**src/rtl/da_dct_sequencer_pkg.sv**
```systemverilog
// Shared widths, FSM state type and ROM address fold for the bit-serial DA DCT sequencer.
package da_dct_pkg;

    localparam int DA_DATA_W   = 16;
    localparam int DA_ROM_W    = 16;
    localparam int DA_ROM_FRAC = 14;
    localparam int DA_ACC_W    = 33;

    typedef enum logic [1:0] {IDLE, RUN, DONE} da_state_t;

    // The ROM holds only half the table: a set x0 bit selects the complemented
    // address, and the word read there is used negated.
    function automatic logic [2:0] fold_addr(input logic x0j, input logic [2:0] a);
        return x0j ? ~a : a;
    endfunction

endpackage

```
**src/rtl/da_dct_sequencer_if.sv**
```systemverilog
// Sample-group input, half-coefficient ROM port and coefficient output of the DA sequencer.
interface da_dct_sequencer_if #(
    parameter int DATA_W = da_dct_pkg::DA_DATA_W,
    parameter int ROM_W  = da_dct_pkg::DA_ROM_W,
    parameter int ACC_W  = da_dct_pkg::DA_ACC_W
) ();

    logic                     in_valid;
    logic                     in_ready;
    logic signed [DATA_W-1:0] x0;
    logic signed [DATA_W-1:0] x1;
    logic signed [DATA_W-1:0] x2;
    logic signed [DATA_W-1:0] x3;
    logic [2:0]               rom_addr;
    logic                     rom_cs;
    logic signed [ROM_W-1:0]  rom_data;
    logic                     out_valid;
    logic                     out_ready;
    logic signed [ACC_W-1:0]  coef;
    logic                     busy;

    modport master (
        output in_valid, x0, x1, x2, x3, rom_data, out_ready,
        input  in_ready, rom_addr, rom_cs, out_valid, coef, busy
    );

    modport slave (
        input  in_valid, x0, x1, x2, x3, rom_data, out_ready,
        output in_ready, rom_addr, rom_cs, out_valid, coef, busy
    );

endinterface

```
**src/rtl/da_dct_sequencer_bit_slicer.sv**
```systemverilog
// Holds the four sample shift registers and the bit counter; presents one bit column per cycle, MSB first.
module da_bit_slicer
    import da_dct_pkg::*;
#(
    parameter int DATA_W = DA_DATA_W
) (
    input  logic              clk,
    input  logic              rst_n,
    input  logic              load,
    input  logic              shift,
    input  logic [DATA_W-1:0] x0,
    input  logic [DATA_W-1:0] x1,
    input  logic [DATA_W-1:0] x2,
    input  logic [DATA_W-1:0] x3,
    output logic [3:0]        bits,
    output logic              first_bit,
    output logic              last_bit
);

    localparam int CNT_W = $clog2(DATA_W);

    logic [CNT_W-1:0]  bitcnt;
    logic [DATA_W-1:0] sr0, sr1, sr2, sr3;

    always_ff @(posedge clk or negedge rst_n) begin
        if (!rst_n) begin
            bitcnt <= '0;
        end else if (load) begin
            bitcnt <= CNT_W'(DATA_W - 1);
        end else if (shift && bitcnt != '0) begin
            bitcnt <= bitcnt - CNT_W'(1);
        end
    end

    // Shifting left keeps bit[bitcnt] of every sample in the MSB position.
    always_ff @(posedge clk) begin
        if (load) begin
            sr0 <= x0;
            sr1 <= x1;
            sr2 <= x2;
            sr3 <= x3;
        end else if (shift) begin
            sr0 <= {sr0[DATA_W-2:0], 1'b0};
            sr1 <= {sr1[DATA_W-2:0], 1'b0};
            sr2 <= {sr2[DATA_W-2:0], 1'b0};
            sr3 <= {sr3[DATA_W-2:0], 1'b0};
        end
    end

    assign bits      = {sr0[DATA_W-1], sr1[DATA_W-1], sr2[DATA_W-1], sr3[DATA_W-1]};
    assign first_bit = (bitcnt == CNT_W'(DATA_W - 1));
    assign last_bit  = (bitcnt == '0);

endmodule

```
**src/rtl/da_dct_sequencer.sv**
```systemverilog
// Bit-serial distributed-arithmetic sequencer: one DCT coefficient per 4-sample group,
// shift-accumulating folded half-coefficient ROM terms MSB first.
module da_dct_sequencer
    import da_dct_pkg::*;
#(
    parameter int DATA_W   = DA_DATA_W,
    parameter int ROM_W    = DA_ROM_W,
    parameter int ROM_FRAC = DA_ROM_FRAC,
    parameter int ACC_W    = DA_ACC_W
) (
    input logic               clk,
    input logic               rst_n,
    da_dct_sequencer_if.slave bus
);

    if (ACC_W < DATA_W + ROM_W + 1 || ROM_FRAC >= ROM_W) begin : g_param_check
        $error("da_dct_sequencer: ACC_W too narrow or ROM_FRAC out of range");
    end

    da_state_t               state, state_nxt;
    logic                    accept, step;
    logic [3:0]              bits;
    logic                    first_bit, last_bit;
    logic signed [ACC_W-1:0] acc, rom_ext, term;

    da_bit_slicer #(.DATA_W(DATA_W)) u_slicer (
        .clk       (clk),
        .rst_n     (rst_n),
        .load      (accept),
        .shift     (step),
        .x0        (bus.x0),
        .x1        (bus.x1),
        .x2        (bus.x2),
        .x3        (bus.x3),
        .bits      (bits),
        .first_bit (first_bit),
        .last_bit  (last_bit)
    );

    assign accept = (state == IDLE) && bus.in_valid;
    assign step   = (state == RUN);

    always_ff @(posedge clk or negedge rst_n) begin
        if (!rst_n) state <= IDLE;
        else        state <= state_nxt;
    end

    always_comb begin
        state_nxt     = state;
        bus.in_ready  = 1'b0;
        bus.rom_cs    = 1'b0;
        bus.rom_addr  = 3'b000;
        bus.out_valid = 1'b0;
        bus.busy      = 1'b0;
        case (state)
            IDLE: begin
                bus.in_ready = 1'b1;
                if (bus.in_valid) state_nxt = RUN;
            end
            RUN: begin
                bus.rom_cs   = 1'b1;
                bus.rom_addr = fold_addr(bits[3], bits[2:0]);
                bus.busy     = 1'b1;
                if (last_bit) state_nxt = DONE;
            end
            DONE: begin
                bus.out_valid = 1'b1;
                bus.busy      = 1'b1;
                if (bus.out_ready) state_nxt = IDLE;
            end
            default: state_nxt = IDLE;
        endcase
    end

    // Negation happens at full accumulator width so the most negative ROM word cannot wrap.
    assign rom_ext = {{(ACC_W-ROM_W){bus.rom_data[ROM_W-1]}}, bus.rom_data};
    assign term    = bits[3] ? -rom_ext : rom_ext;

    // The sign-bit column carries weight -2^(DATA_W-1), so it seeds the accumulator negated.
    always_ff @(posedge clk or negedge rst_n) begin
        if (!rst_n) begin
            acc <= '0;
        end else if (accept) begin
            acc <= '0;
        end else if (step) begin
            acc <= first_bit ? -term : (acc <<< 1) + term;
        end
    end

    assign bus.coef = acc;

endmodule
```
**src/flat_wrapper.sv**
```systemverilog
// flat-port wrapper written by rule: the top's interface ports become plain ports
module da_dct_sequencer_flat import da_dct_pkg::*;
#(
    parameter int DATA_W   = DA_DATA_W,
    parameter int ROM_W    = DA_ROM_W,
    parameter int ROM_FRAC = DA_ROM_FRAC,
    parameter int ACC_W    = DA_ACC_W
)
  (clk, rst_n, bus_in_valid, bus_x0, bus_x1, bus_x2, bus_x3, bus_rom_data, bus_out_ready, bus_in_ready, bus_rom_addr, bus_rom_cs, bus_out_valid, bus_coef, bus_busy);
  da_dct_sequencer_if #(.DATA_W(DATA_W), .ROM_W(ROM_W), .ACC_W(ACC_W)) bus_i ();
  input logic clk;
  input logic rst_n;
  input wire logic [$bits(bus_i.in_valid)-1:0] bus_in_valid;
  input wire logic [$bits(bus_i.x0)-1:0] bus_x0;
  input wire logic [$bits(bus_i.x1)-1:0] bus_x1;
  input wire logic [$bits(bus_i.x2)-1:0] bus_x2;
  input wire logic [$bits(bus_i.x3)-1:0] bus_x3;
  input wire logic [$bits(bus_i.rom_data)-1:0] bus_rom_data;
  input wire logic [$bits(bus_i.out_ready)-1:0] bus_out_ready;
  output wire logic [$bits(bus_i.in_ready)-1:0] bus_in_ready;
  output wire logic [$bits(bus_i.rom_addr)-1:0] bus_rom_addr;
  output wire logic [$bits(bus_i.rom_cs)-1:0] bus_rom_cs;
  output wire logic [$bits(bus_i.out_valid)-1:0] bus_out_valid;
  output wire logic [$bits(bus_i.coef)-1:0] bus_coef;
  output wire logic [$bits(bus_i.busy)-1:0] bus_busy;
  assign bus_i.in_valid = bus_in_valid;
  assign bus_i.x0 = bus_x0;
  assign bus_i.x1 = bus_x1;
  assign bus_i.x2 = bus_x2;
  assign bus_i.x3 = bus_x3;
  assign bus_i.rom_data = bus_rom_data;
  assign bus_i.out_ready = bus_out_ready;
  assign bus_in_ready = bus_i.in_ready;
  assign bus_rom_addr = bus_i.rom_addr;
  assign bus_rom_cs = bus_i.rom_cs;
  assign bus_out_valid = bus_i.out_valid;
  assign bus_coef = bus_i.coef;
  assign bus_busy = bus_i.busy;
  da_dct_sequencer #(.DATA_W(DATA_W), .ROM_W(ROM_W), .ROM_FRAC(ROM_FRAC), .ACC_W(ACC_W)) u_core (.clk(clk), .rst_n(rst_n), .bus(bus_i));
endmodule
```
**config.mk**
```make
export PLATFORM = ihp-sg13g2
export DESIGN_NAME = da_dct_sequencer_flat
export DESIGN_NICKNAME = d
export VERILOG_FILES = /design/src/rtl/da_dct_sequencer_pkg.sv /design/src/rtl/da_dct_sequencer_if.sv /design/src/rtl/da_dct_sequencer_bit_slicer.sv /design/src/rtl/da_dct_sequencer.sv /design/src/flat_wrapper.sv
export SDC_FILE = /design/constraint.sdc
export NUM_CORES = 1
export LEC_CHECK = 0
export ABC_AREA = 1
export BUFFER_PORTS_ARGS = -buffer_cell sg13g2_buf_4
export CAP_MARGIN = 10
export CORE_ASPECT_RATIO = 0.6
export CORE_MARGIN = 20
export CORE_UTILIZATION = 50
export DETAILED_ROUTE_END_ITERATION = 10
export PLACE_DENSITY = 0.73
export SYNTH_ARGS = -nofsm -noshare
export SYNTH_HDL_FRONTEND = slang
export SYNTH_SLANG_ARGS = --single-unit
```
**constraint.sdc**
```tcl
create_clock -name clk -period 6.2 [get_ports clk]
set_clock_uncertainty 0.05 [all_clocks]
set_input_delay 0.93 -clock clk [delete_from_list [all_inputs] [get_ports clk]]
set_output_delay 0.93 -clock clk [all_outputs]
set_load 0.02 [all_outputs]
```
==> flow_metrics.py <==
metrics = {
    "critical_path": {
        "crit_path_max_incr_delay_ns": 0.22,
        "cpMostUsedCell": "nand2_2",
        "critPathBufInv": 5,
        "path_class": "in2reg",
        "critical-path-top-delay-family": "simple AND/OR/NAND/NOR gates",
        "worst_setup_path_start_kind": "input pin",
        "cp_num_cells": 37,
        "cp_max_fo": 8,
        "ff2ff_path_depth": 35,
        "crit_slowest_cell": "buf_1",
        "cp.required_ns": 6.33,
        "endpoint_kind": "register",
        "cp.arrival_ns": 4.30,
    },
    "detailed_routing": {
        "wl_um": 25300,
        "wl_metal2_um": 12500,
        "ant_nets": 0,
        "via_per_inst": 5.68,
        "initialDrtViolationCount": 245,
        "metal3_length_um": 12300,
        "wl_per_cell_um": 23.3,
        "drtPass1Iterations": 4,
        "vias": 6166,
        "wl_metal4_um": 502,
        "drc_errors": 0,
    },
    "sta": {
        "fanout_violations": 1,
        "slew_headroom": 0.749,
        "fmax_mhz": 240,
        "setup_viol_count_final": 0,
        "worst_pin_slew_ns": 0.628,
        "rsz0062_at_grt": "no",
        "setup_tns_ns": 0,
        "slew_violations": 0,
        "finalHoldViolations": 0,
        "min_period_over_period": 0.672,
        "min_period_ns": 4.17,
    },
    "floorplanning": {
        "initial_core_util": 0.520,
        "coreArea_um2": 22300,
        "nWellTaps": 0,
        "io_pins": 124,
        "die_x_um": 236,
        "row_count": 30,
        "die_h_um": 158,
        "die-area_um2": 37300,
    },
    "grt": {
        "grt_pass1_vias": 6436,
        "track_usage": 0.0915,
        "grt_max_degree": 17,
        "grt_pass1_wl_um": 39800,
        "antenna_found_initial": 0,
        "gr-total-overflow": 0,
    },
    "cells_and_area": {
        "layout_common_cells": "149 x inv_1, 128 x o21ai_1, 123 x buf_4",
        "area_delta_synth_final_pct": 26.5,
        "layout_commonest_cell": "inv_1",
        "multi_input_area_um2": 5310,
        "num_antenna_cells": 0,
        "final-seq-area_um2": 5050,
        "fillers": 1166,
        "drive_above_1_share": 0.173,
        "fin_nets": 1163,
    },
    "min_path": {
        "hold_class": "reg2reg",
        "hold_depth": 2,
    },
    "run_status": {
        "status": "finished with violations",
        "violations": "fanout limit",
    },
    "synthesis": {
        "synth.top_cell.area_share": 0.436,
        "ys_ff_latch": 103,
        "synth_top_cell_by_area": "dfrbpq_1",
        "netlist_instances": 853,
        "synth_cell_types": 28,
        "yosys_most_used_dff": "dfrbpq_1",
        "synth-seq-area-share": 0.436,
        "syn_area_um2": 11600,
        "synth.area.top_cells": "dfrbpq_1 44%, o21ai_1 10%, inv_1 6.6%",
        "synth_warnings": 1,
        "synth.avg_cell_area_um2": 13.6,
    },
    "clocking": {
        "root_buffer": "buf_8",
        "cts_resized": 0,
        "post-cts-setup-buffers": 0,
        "clock-sinks": 103,
        "h-tree-depth": 4,
        "clk_latency_ns": 0.30,
        "cts.reportedPaths.clkPinSlew_ns": 0.03,
        "cts_tree": "done",
        "clock_path_buffers": 2,
        "holdBufCountCts": 0,
        "numCtsBuffers": 17,
    },
    "job": {
        "cap_violations": 0,
    },
    "placed_design": {
        "gp_congestion": 0.502,
        "dp_hpwl_um": 20500,
        "io_buffers": 123,
    },
}
metrics by stage:
stage          setup WS, ns  utilization  instance area, um2  instances  hold WS (ns)
6_report               2.03        0.658               14700       1086         0.240
5_1_grt                1.62        0.658               14700       1086         0.261
3_3_place_gp           1.98        0.622               13900       1060         0.233
2_1_floorplan          2.69            -               12000        916         0.218
4_1_cts                2.11        0.658               14700       1086         0.244
3_5_place_dp           1.81        0.622               13900       1060         0.235
cells in the mapped netlist, types with 5 or more instances:
cell	instances
xnor2_1	26
nor2_2	10
buf_1	31
buf_8	7
xor2_1	8
nand2_1	94
o21ai_1	128
a21o_1	17
nand2b_1	11
nor3_1	7
a21oi_1	42
nand3_1	43
nand3b_1	7
dfrbpq_1	103
a22oi_1	64
inv_1	140
nor2b_1	5
nor2_1	62
nand2_2	30
metal layers:
| layer | global-route usage | up-vias | share of wire |
|---|---|---|---|
| Metal1 | - | 3274 | - |
| Metal5 | 0 | - | 0 |
| Metal2 | 0.209 | 2793 | 0.49 |
| Metal4 | 0.000965 | 0 | 0.020 |
| Metal3 | 0.161 | 99 | 0.49 |
worst reg2reg max path, delay by kind of cell, from the launching register on:
kind	cells	stage delay, ns
AOI/OAI and AO/OA	1	0.19
DFF	1	0.18
and+or+nand+nor	33	2.66
buffers and inverters	1	0.18
worst paths after layout:
check / from / end / slack [ns]
max in group asynchronous: rst_n / u_core.bus.coef[12] / 4.49
worst min register to register: u_core.u_slicer.bitcnt[3] / u_core.u_slicer.bitcnt[3] / 0.24
worst min-delay path: u_core.u_slicer.bitcnt[3] / u_core.u_slicer.bitcnt[3] / 0.24
worst max register to register: u_core.u_slicer.sr0[15] / u_core.bus.coef[32] / 2.77
min in group asynchronous: rst_n / u_core.bus.coef[19] / 0.80
worst max-delay path: bus_rom_data[0] / u_core.bus.coef[30] / 2.03
registers in the layout, summed over array words and instances, names as in the netlist:
register and cells:
u_core.bus.coef 33, u_core.u_slicer.sr0 16, u_core.u_slicer.sr1 16, u_core.u_slicer.sr2 16, u_core.u_slicer.sr3 16, u_core.u_slicer.bitcnt 4
u_core.state 2
kinds of logic (layout without fill, tap and decap cells):
logic type                after synthesis  after routing  share of synthesized area
AOI/OAI and AO/OA                     251            251                      0.212
xor gates and xnor gates               34             34                     0.0426
buffers and inverters                 185            355                      0.105
DFF                                   103            103                      0.436
other                                   1             64                   0.000627
and+or+nand+nor                       279            279                      0.204
final cells by class:
cell class	instances	share of cell area
multi-input cells	564	0.363
tie cells	64	0.0317
clock inverters	9	0.00334
repair buffers	183	0.152
flip-flops and latches	103	0.344
clock buffers	17	0.0511
inverters	146	0.0555
Power is left out: the tool's default activity adds up to more than one toggle a clock period on the data nets, which glitch-free logic cannot reach.
